<file path="src/rtl/hs_pkg.sv">
//------------------------------------------------------------------------------
// hs_pkg : shared defaults, width helper and FSM state type for the
//          multi-channel staging buffer.  Revision: 1.0
//------------------------------------------------------------------------------
`default_nettype none

package hs_pkg;

  localparam int W_DEF     = 32;
  localparam int DEPTH_DEF = 16;
  localparam int NCH_DEF   = 4;
  localparam int BURST_DEF = 8;

  // Occupancy width: must be able to represent DEPTH itself.
  function automatic int cw(input int depth);
    return $clog2(depth) + 1;
  endfunction

  typedef enum logic [0:0] {
    IDLE  = 1'b0,
    DRAIN = 1'b1
  } state_t;

endpackage

`default_nettype wire

</file>
<file path="src/rtl/ib_fifo.sv">
//------------------------------------------------------------------------------
// ib_fifo : single-clock first-word-fall-through FIFO, one per channel.
//           Revision: 1.0
//------------------------------------------------------------------------------
`default_nettype none

module ib_fifo
  import hs_pkg::*;
#(
  parameter int W     = W_DEF,
  parameter int DEPTH = DEPTH_DEF,
  parameter int CW    = cw(DEPTH)
) (
  input  logic          clk,
  input  logic          rst_n,
  input  logic          push,
  input  logic          pop,
  input  logic [W-1:0]  din,
  output logic [W-1:0]  dout,
  output logic [CW-1:0] cnt,
  output logic          full,
  output logic          empty
);

  localparam int AW = $clog2(DEPTH);

  logic [W-1:0]  mem [DEPTH];
  logic [AW-1:0] wptr;
  logic [AW-1:0] rptr;
  logic          push_ok;
  logic          pop_ok;

  assign full    = (cnt == CW'(DEPTH));
  assign empty   = (cnt == '0);
  assign push_ok = push && !full;
  assign pop_ok  = pop && !empty;
  assign dout    = mem[rptr];

  always_ff @(posedge clk) begin
    if (push_ok) mem[wptr] <= din;
  end

  // DEPTH is a power of two, so pointers wrap naturally.
  always_ff @(posedge clk or negedge rst_n) begin
    if (!rst_n) begin
      wptr <= '0;
      rptr <= '0;
      cnt  <= '0;
    end else begin
      if (push_ok) wptr <= wptr + AW'(1);
      if (pop_ok)  rptr <= rptr + AW'(1);
      case ({push_ok, pop_ok})
        2'b10:   cnt <= cnt + CW'(1);
        2'b01:   cnt <= cnt - CW'(1);
        default: cnt <= cnt;
      endcase
    end
  end

endmodule

`default_nettype wire

</file>
<file path="src/rtl/multi_input_buffer.sv">
//------------------------------------------------------------------------------
// multi_input_buffer : per-channel FWFT staging with round-robin burst drain
//                      into a shared downstream FIFO.  Revision: 1.0
//------------------------------------------------------------------------------
`default_nettype none

module multi_input_buffer
  import hs_pkg::*;
#(
  parameter int W     = W_DEF,
  parameter int DEPTH = DEPTH_DEF,
  parameter int NCH   = NCH_DEF,
  parameter int BURST = BURST_DEF,
  parameter int CW    = cw(DEPTH),
  parameter int CHW   = $clog2(NCH)
) (
  input  logic              clk,
  input  logic              rst_n,
  input  logic [NCH*W-1:0]  din,
  input  logic [NCH-1:0]    i_enq,
  input  logic              flush,
  input  logic              full,
  output logic [W-1:0]      dout,
  output logic [CHW-1:0]    dout_ch,
  output logic              enq,
  output logic              last,
  output logic [NCH-1:0]    i_full,
  output logic [NCH*CW-1:0] ecnt,
  output logic [NCH-1:0]    ovf,
  output logic              busy
);

  state_t         state, state_n;
  logic [CHW-1:0] gch, gch_n;
  logic [CHW-1:0] rr, rr_n;
  logic [CW-1:0]  rem, rem_n;
  logic           flush_pend, flush_pend_n;

  logic [W-1:0]   fifo_dout [NCH];
  logic [CW-1:0]  fifo_cnt  [NCH];
  logic [NCH-1:0] fifo_push;
  logic [NCH-1:0] fifo_pop;
  logic [NCH-1:0] fifo_empty;
  logic [NCH-1:0] eligible;
  logic           all_empty;

  logic           found;
  logic [CHW-1:0] gnt;
  logic [CHW-1:0] cand;
  int             idx;

  genvar c;
  generate
    for (c = 0; c < NCH; c++) begin : g_ch
      ib_fifo #(
        .W     (W),
        .DEPTH (DEPTH),
        .CW    (CW)
      ) u_fifo (
        .clk   (clk),
        .rst_n (rst_n),
        .push  (fifo_push[c]),
        .pop   (fifo_pop[c]),
        .din   (din[c*W +: W]),
        .dout  (fifo_dout[c]),
        .cnt   (fifo_cnt[c]),
        .full  (i_full[c]),
        .empty (fifo_empty[c])
      );
      assign fifo_push[c]       = i_enq[c] && !i_full[c];
      assign ecnt[c*CW +: CW]   = fifo_cnt[c];
      assign eligible[c]        = (fifo_cnt[c] >= CW'(BURST)) ||
                                  (flush_pend && !fifo_empty[c]);
    end
  endgenerate

  assign all_empty = &fifo_empty;

  // Search starts one past the last granted channel, wrapping once round.
  always_comb begin
    found = 1'b0;
    gnt   = '0;
    idx   = 0;
    cand  = '0;
    for (int k = 1; k <= NCH; k++) begin
      idx = int'(rr) + k;
      if (idx >= NCH) idx = idx - NCH;
      cand = CHW'(idx);
      if (!found && eligible[cand]) begin
        found = 1'b1;
        gnt   = cand;
      end
    end
  end

  always_comb begin
    state_n  = state;
    gch_n    = gch;
    rem_n    = rem;
    rr_n     = rr;
    enq      = 1'b0;
    last     = 1'b0;
    fifo_pop = '0;
    case (state)
      IDLE: begin
        if (found) begin
          state_n = DRAIN;
          gch_n   = gnt;
          if (flush_pend && (fifo_cnt[gnt] < CW'(BURST))) rem_n = fifo_cnt[gnt];
          else                                            rem_n = CW'(BURST);
        end
      end
      DRAIN: begin
        enq = !full;
        if (enq) begin
          fifo_pop[gch] = 1'b1;
          rem_n         = rem - CW'(1);
          if (rem == CW'(1)) begin
            last    = 1'b1;
            state_n = IDLE;
            rr_n    = gch;
          end
        end
      end
      default: state_n = IDLE;
    endcase
  end

  always_comb begin
    flush_pend_n = flush_pend;
    if (!flush_pend)                      flush_pend_n = flush;
    else if (state == IDLE && all_empty)  flush_pend_n = 1'b0;
  end

  always_ff @(posedge clk or negedge rst_n) begin
    if (!rst_n) begin
      state      <= IDLE;
      gch        <= '0;
      rr         <= CHW'(NCH - 1);
      rem        <= '0;
      flush_pend <= 1'b0;
      ovf        <= '0;
    end else begin
      state      <= state_n;
      gch        <= gch_n;
      rr         <= rr_n;
      rem        <= rem_n;
      flush_pend <= flush_pend_n;
      ovf        <= ovf | (i_enq & i_full);
    end
  end

  assign dout    = enq ? fifo_dout[gch] : '0;
  assign dout_ch = gch;
  assign busy    = (state == DRAIN) || flush_pend;

endmodule

`default_nettype wire

</file>
<file path="config.mk">
export PLATFORM = asap7
export DESIGN_NAME = multi_input_buffer
export DESIGN_NICKNAME = d
export VERILOG_FILES = /design/src/rtl/hs_pkg.sv /design/src/rtl/ib_fifo.sv /design/src/rtl/multi_input_buffer.sv
export SDC_FILE = /design/constraint.sdc
export NUM_CORES = 2
export LEC_CHECK = 0
export ABC_AREA = 1
export BUFFER_PORTS_ARGS = -buffer_cell BUFx2_ASAP7_75t_R
export CORE_ASPECT_RATIO = 1.25
export CORE_MARGIN = 0.5
export CORE_UTILIZATION = 56
export CORNER = BC
export CTS_BUF_LIST = BUFx8_ASAP7_75t_R
export DETAILED_ROUTE_END_ITERATION = 6
export HOLD_SLACK_MARGIN = 15.0
export PLACE_DENSITY = 0.84
export SLEW_MARGIN = 20
export SYNTH_ARGS = -nofsm -noshare
export SYNTH_HDL_FRONTEND = slang
export SYNTH_SLANG_ARGS = --single-unit
</file>
<file path="constraint.sdc">
# times in ps, capacitances in fF
create_clock -name clk -period 287 [get_ports clk]
set_input_delay 57.4 -clock clk [delete_from_list [all_inputs] [get_ports clk]]
set_output_delay 57.4 -clock clk [all_outputs]
set_load 2 [all_outputs]
</file>
# After elaboration in Yosys (flattened, before gate mapping)
# Memory sizes are Yosys's and may differ from the RTL's.
# Cells that the tools add are included.
# classes
n_bitwise	6
n_mul	0
n_lt_le_gt_ge	17
addsub	25
shifts	0
n_div	0
n_eq_ne	15
mux	57
reduce_logical	51
# ops
op	count
$mux 32	3
$bmux 32 s2	1
$pmux 5 s2	5
$add 4x1->4 const B	8
$mux 1	26
$mux 5	5
$sub 5x1->5 const B	5
$logic_and 1x1->1	22
$add 5x1->5 const B	4
$eq 5x5->1 const B	4
$ge 5x4->1 const B	4
$logic_not 5->1	4
$mux 2	8
$ge 3x3->1 const B	5
$lt 2x3->1 const B	5
$logic_not 1->1	12
$bmux 5 s2	1
$bmux 1 s2	4
$eq 2x1->1 const B	4
$eq 2x2->1 const B	4
$mux 4	2
$reduce_bool 2->1	4
$sub 2x1->2 const B	4
$add 2x2->3 const B	2
17 further kinds	25
# totals
romBits	0
out_inout_bits	65
latch_bits	0
regBits	67
mem_count	4
wordCells	193
mem_bits_rw	2048
in_bits	136
# memory_table
name	depth	word_bits	read_ports	rd_clocked_by_memory_dff	wr	line_no	source
g_ch[0].u_fifo.mem	16	32	1	0	1	ib_fifo.sv:27	logic [W-1:0] mem [DEPTH];
g_ch[1].u_fifo.mem	16	32	1	0	1	ib_fifo.sv:27	
g_ch[2].u_fifo.mem	16	32	1	0	1	ib_fifo.sv:27	
g_ch[3].u_fifo.mem	16	32	1	0	1	ib_fifo.sv:27	

# Depth between registers and ports, before layout
# logic_depth
ltp_word	25
mapped_depth	15
depth_no_buf	15

# Cells and area by module
# Synthesis repeated with hierarchy kept, for this count alone.
# unflattened
cells_unflattened	13385
hier_area_um2	1681.526
# by_module_without_submodules
module	cells_per_inst	seq_area_each_um2	area_per_inst_um2	n_inst
ib_fifo at g_ch[1].u_fifo ...	3267	154.227	411.112	3
ib_fifo at g_ch[0].u_fifo	3261	154.227	410.529	1
multi_input_buffer	323	5.686	37.660	1

# Least setup slack after synthesis
# No wires, ideal clock.
# synth_path
kind	register to register
start	register gch[1], in the netlist dout_ch[1]
end	register g_ch[3].u_fifo.cnt[3]
setup_time_ps	14.7
t_required_ps	272.3
synth_period_minus_slack_ps	311.1
path_stages_with_launch	13
slack_ps	-24.1
n_path_buf	0
arrival_ps	296.4
path_cell_list	DFFASRHQNx1 -> NOR2x1 -> INVx1 -> OR4x1 -> NOR2x1 -> INVx1 -> FAx1 -> INVx1 -> FAx1 -> INVx1 -> NOR2x1 -> AO21x1 -> XOR2x2
# synth_via
elab_chain_len	9
elab_cells_between_ends	12
classes_between	2 x order compare; 2 x eq/ne; 5 x mux; 3 x reduce/logical
# synth_rtl
element	line_no	source
start: declaration	multi_input_buffer.sv:34	logic [CHW-1:0] gch, gch_n;
start signal: assignment	multi_input_buffer.sv:145	gch <= gch_n;
$lt 2x3->1 (not written as such) / $ge 2x1->1 (equally long branches)	multi_input_buffer.sv:116	fifo_pop[gch] = 1'b1;
$logic_and 1x1->1 (not written as such)	multi_input_buffer.sv:116	
$mux 1 (not written as such)	multi_input_buffer.sv:116	
$demux 1 s2 (*)	multi_input_buffer.sv:116	
$mux 4 (*)	multi_input_buffer.sv:115	if (enq) begin
$mux 4 (*)	multi_input_buffer.sv:104	case (state)
$logic_and 1x1->1 (*)	ib_fifo.sv:36	assign pop_ok = pop && !empty;
$eq 2x1->1 / $eq 2x2->1 (equally long branches)	ib_fifo.sv:52	case ({push_ok, pop_ok})
$pmux 5 s2 / $reduce_bool 2->1 (equally long branches)	n/a	
end signal: assignment	ib_fifo.sv:53	2'b10: cnt <= cnt + CW'(1);
end signal: assignment	ib_fifo.sv:54	2'b01: cnt <= cnt - CW'(1);
end signal: assignment	ib_fifo.sv:55	default: cnt <= cnt;
end: declaration	ib_fifo.sv:20	output logic [CW-1:0] cnt,
# Every way passes the cells marked *; elsewhere a longest branch is shown, timed or not.
# A chain may end at the register's enable or synchronous reset.

# Worst setup path in the final report
# layout_path
start	register g_ch[3].u_fifo.rptr[0]
end	output port dout[5]
# layout_via
elab_chain_len	5
# layout_rtl
element	line_no	source
start: declaration	ib_fifo.sv:29	logic [AW-1:0] rptr;
start signal: assignment	ib_fifo.sv:51	if (pop_ok) rptr <= rptr + AW'(1);
$mem_v2 16x32	n/a	
$bmux 32 s2	multi_input_buffer.sv:153	assign dout = enq ? fifo_dout[gch] : '0;
$mux 32 (not written as such) (2 in a row)	multi_input_buffer.sv:153	
$mux 32	multi_input_buffer.sv:153	
end: declaration	multi_input_buffer.sv:23	output logic [W-1:0] dout,
# Every way passes these cells. The select of a mux whose other input is x is not followed.

==> reports/metrics.cfg <==
[logic_synthesis]
synth-main-ff-cell = DFFHQNx1
avgSynthCellArea_sq_um = 0.1330
netlist_area_sq_um = 1400
synthCells = 10520
ys_ff_latch = 2115
async_flop_share_pct = 3.168
ys_seq_area_share_pct = 44.48
synth_top_cells_by_area = DFFHQNx1, OA21x2, NAND2x1
ys_warn_count = 1
synth.distinct_cells = 43
yosysTopAreaCell = DFFHQNx1
synth_top_area_share_pct = 42.67

[cells_and_area]
utilization_pct = 62.71
areaGrowthSynthToFinish_pct = 11.28
fin_area_sq_um = 1558
antennaDiodeCount = 0
fin_nets = 11600
regArea_sq_um = 622.6
final_layout_size_suffix_gt1_share_pct = 39.98
fill_cells = 11060
multi_input_area_sq_um = 686.5

[sta]
min_period_ps = 432.7
hold_viol = 0
finalCritPeriodShare_pct = 150.8
fmax_ghz = 2.311
rsz0062_at_grt = true
setup_violations = 40
finalSetupTns_ps = -4313
worst_pin_slew_ps = 144.8
slew_viol_final = 0
skew_ps = 8.557
whs_ps = 27.60
max-slew-margin-rel_pct = 54.74
setup_ws_ps = -145.7

[routing]
route.m3.wl_um = 17610
antenna_left = 0
vias = 102500
wl_um = 35230
dr.max_layer_used = M7
drt_iter0_drc = 2417
route.m4.wl_um = 5697
wl_per_cell_um = 2.903
viasPerCell = 8.446
wl_m2_um = 10890
firstDrtPassIters = 5
drcViolationCount = 0

[worst_hold_path]
worstHoldStart = din[122]
hold_class = in -> reg

[die]
die_x_um = 45.72
die_h_um = 56.90
core_sq_um = 2484
row_count = 206
dieArea_sq_um = 2601
initial_core_util_pct = 56.35
io_pins = 201

[critical_path]
cp_max_fo = 4
worstReg2RegStart = g_ch[3].u_fifo.cnt[3]
worstPathBufferInverterCount = 6
path_cells = BUFx3, INVx4, NOR2x2, INVx3, BUFx6f, BUFx4f, OA21x2, OA211x2, AO21x1, OA21x2, OAI22x1, OA21x2, BUFx3
path_delay_family = compound AO/OA/AOI/OAI gates
cp-end-kind = output port
setup.worst_path.start_class = register
cpPeakStageDelay_ps = 43
startpoint = g_ch[3].u_fifo.rptr[0]
crit_type = reg -> out
slowest_stage = DFFASRHQNx1
worstPathRequired_ps = 230
worstPathArrival_ps = 375
critPathMostFrequentCell = OA21x2

[clocking]
cts_buffers = 229
clockRootBuffer = BUFx8
clkTransAtPathRegs_ps = 12
cts_tree = done
clk_latency_ps = 101
htreeDepth = 4
clockBufferDepth = 4
clock-sinks = 2115

[power_and_ir_drop]
share_comb_of_total_power_pct = 50.0
switchingPower_mw = 22.66
p_int_mw = 44.00
power.density_nw_per_um2 = 42800
sw_frac_of_total_pct = 33.99
pwr-share-clk_pct = 12.9
seq_power_share_pct = 37.1
leakagePower_nw = 960.0
ir_drop_mv = 13.52

[run_status]
outcome = finished with violations
violations = negative setup slack

[placement]
io_buffers = 200
pre_cts_ws_ps = -38.73
gp_congestion = 0.6273
place_hpwl_um = 23550
dpl_cell_area_sq_um = 1440

[grt]
grt_pass1_wl_um = 52200
grt_pass1_vias = 92310
grt_overflow = 0
grt_max_degree = 45
gr-usage-all-layers_pct = 15.70

[job]
drv_cap = 0

[layer usage]
| layer | track usage (%) | vias up |
|---|---|---|
| M1 | - | 37390 |
| M4 | 4.954 | 825 |
| M3 | 33.21 | 8325 |
| M2 | 35.01 | 55940 |
| M5 | 3.213 | 20 |
| M6 | 0 | 4 |
| M7 | 0 | - |
[cell families after synthesis]
kind of cell	after synthesis	synth area share, %
XOR/XNOR	32	0.3667
AND/OR/NAND/NOR	2403	15.40
other	1	0.003125
AO/OA/AOI/OAI	4502	32.94
buffers and inverters	1461	6.692
adder cells (fa/ha/maj)	8	0.1167
flip-flops	2115	44.48
[timing repair]
item                                    4_1_cts  5_1_grt
setup buffers                                41       47
resized for setup                           148       85
pin swaps                                    62       77
endpoints found under the setup margin      118      276
endpoints found under the hold margin      2101        0
gates cloned                                  8        8
hold buffers                                571        0
[metrics by stage]
stage	instances	power, mW
global route	12140	68.18
global placement	11070	55.88
finish	12140	66.66
detailed placement	11070	56.29
CTS	12080	65.69
floorplan	10590	50.85
[tightest hold or removal path: cells and delay by family]
family / cells / cell delay (ps)
buffers and inverters: 4 / 59
AOI/OAI and AO/OA: 1 / 21
[worst paths after layout]
check / endpoint / slack [ps] / depth (start not counted)
min in group asynchronous: g_ch[0].u_fifo.cnt[4] / 29 / 6
min: g_ch[3].u_fifo.mem[4][26] / 28 / 5
min reg2reg: g_ch[1].u_fifo.mem[12][7] / 45 / 2
max reg2reg: g_ch[3].u_fifo.mem[9][30] / -7 / 10
max in group asynchronous: g_ch[1].u_fifo.rptr[2] / 200 / 7
max: dout[5] / -146 / 13
[cells in the final DEF, fill, tap and decap left out, drive strengths merged, types with 100 or more instances in the layout]
master / synthesis / routed
AND3: 121 / 121
AO21: 1392 / 1392
AO221: 206 / 206
AOI21: 212 / 212
BUF: 920 / 1843
DFFHQN: 2048 / 2048
INV: 541 / 649
NAND2: 1859 / 1859
NOR2: 348 / 348
OA21: 2399 / 2399
OA211: 100 / 100
[cell usage after synthesis, drive strengths merged (37+ instances only)]
master        n
OA21       2399
DFFHQN     2048
NAND2      1859
AO21       1392
BUF         920
INV         541
NOR2        348
AOI21       212
AO221       206
AND3        121
OA211       100
DFFASRHQN    67
OAI21        57
AOI22        48
AND2         42
OA22         37
[sequential cells by signal (all words and copies together), names as in the netlist]
register / count
g_ch.u_fifo.mem: 2048
g_ch.u_fifo.cnt: 20
g_ch.u_fifo.rptr: 16
g_ch.u_fifo.wptr: 16
rem: 5
ovf: 4
dout_ch: 2
rr: 2
flush_pend: 1
state: 1
[power by group through the flow]
| stage | combinational, mW | sequential [mW] | clock, mW |
|---|---|---|---|
| CTS | 32.4 | 24.7 | 8.57 |
| global placement | 30.9 | 25.0 | 0 |
| floorplan | 26.2 | 24.6 | 0 |
| global route | 34.3 | 25.0 | 8.93 |
| finish | 33.3 | 24.7 | 8.61 |
| detailed placement | 31.2 | 25.0 | 0 |
[layout make-up]
class / count / area share (%)
timing repair buffer: 1555 / 9.609
clock inverter: 110 / 0.3828
multi-input combinational: 6945 / 44.08
clock buffer: 288 / 3.235
sequential: 2115 / 39.97
inverter: 541 / 1.573
tie: 67 / 0.1881
tap: 516 / 0.9660
Power figures use the tool's default switching activity.
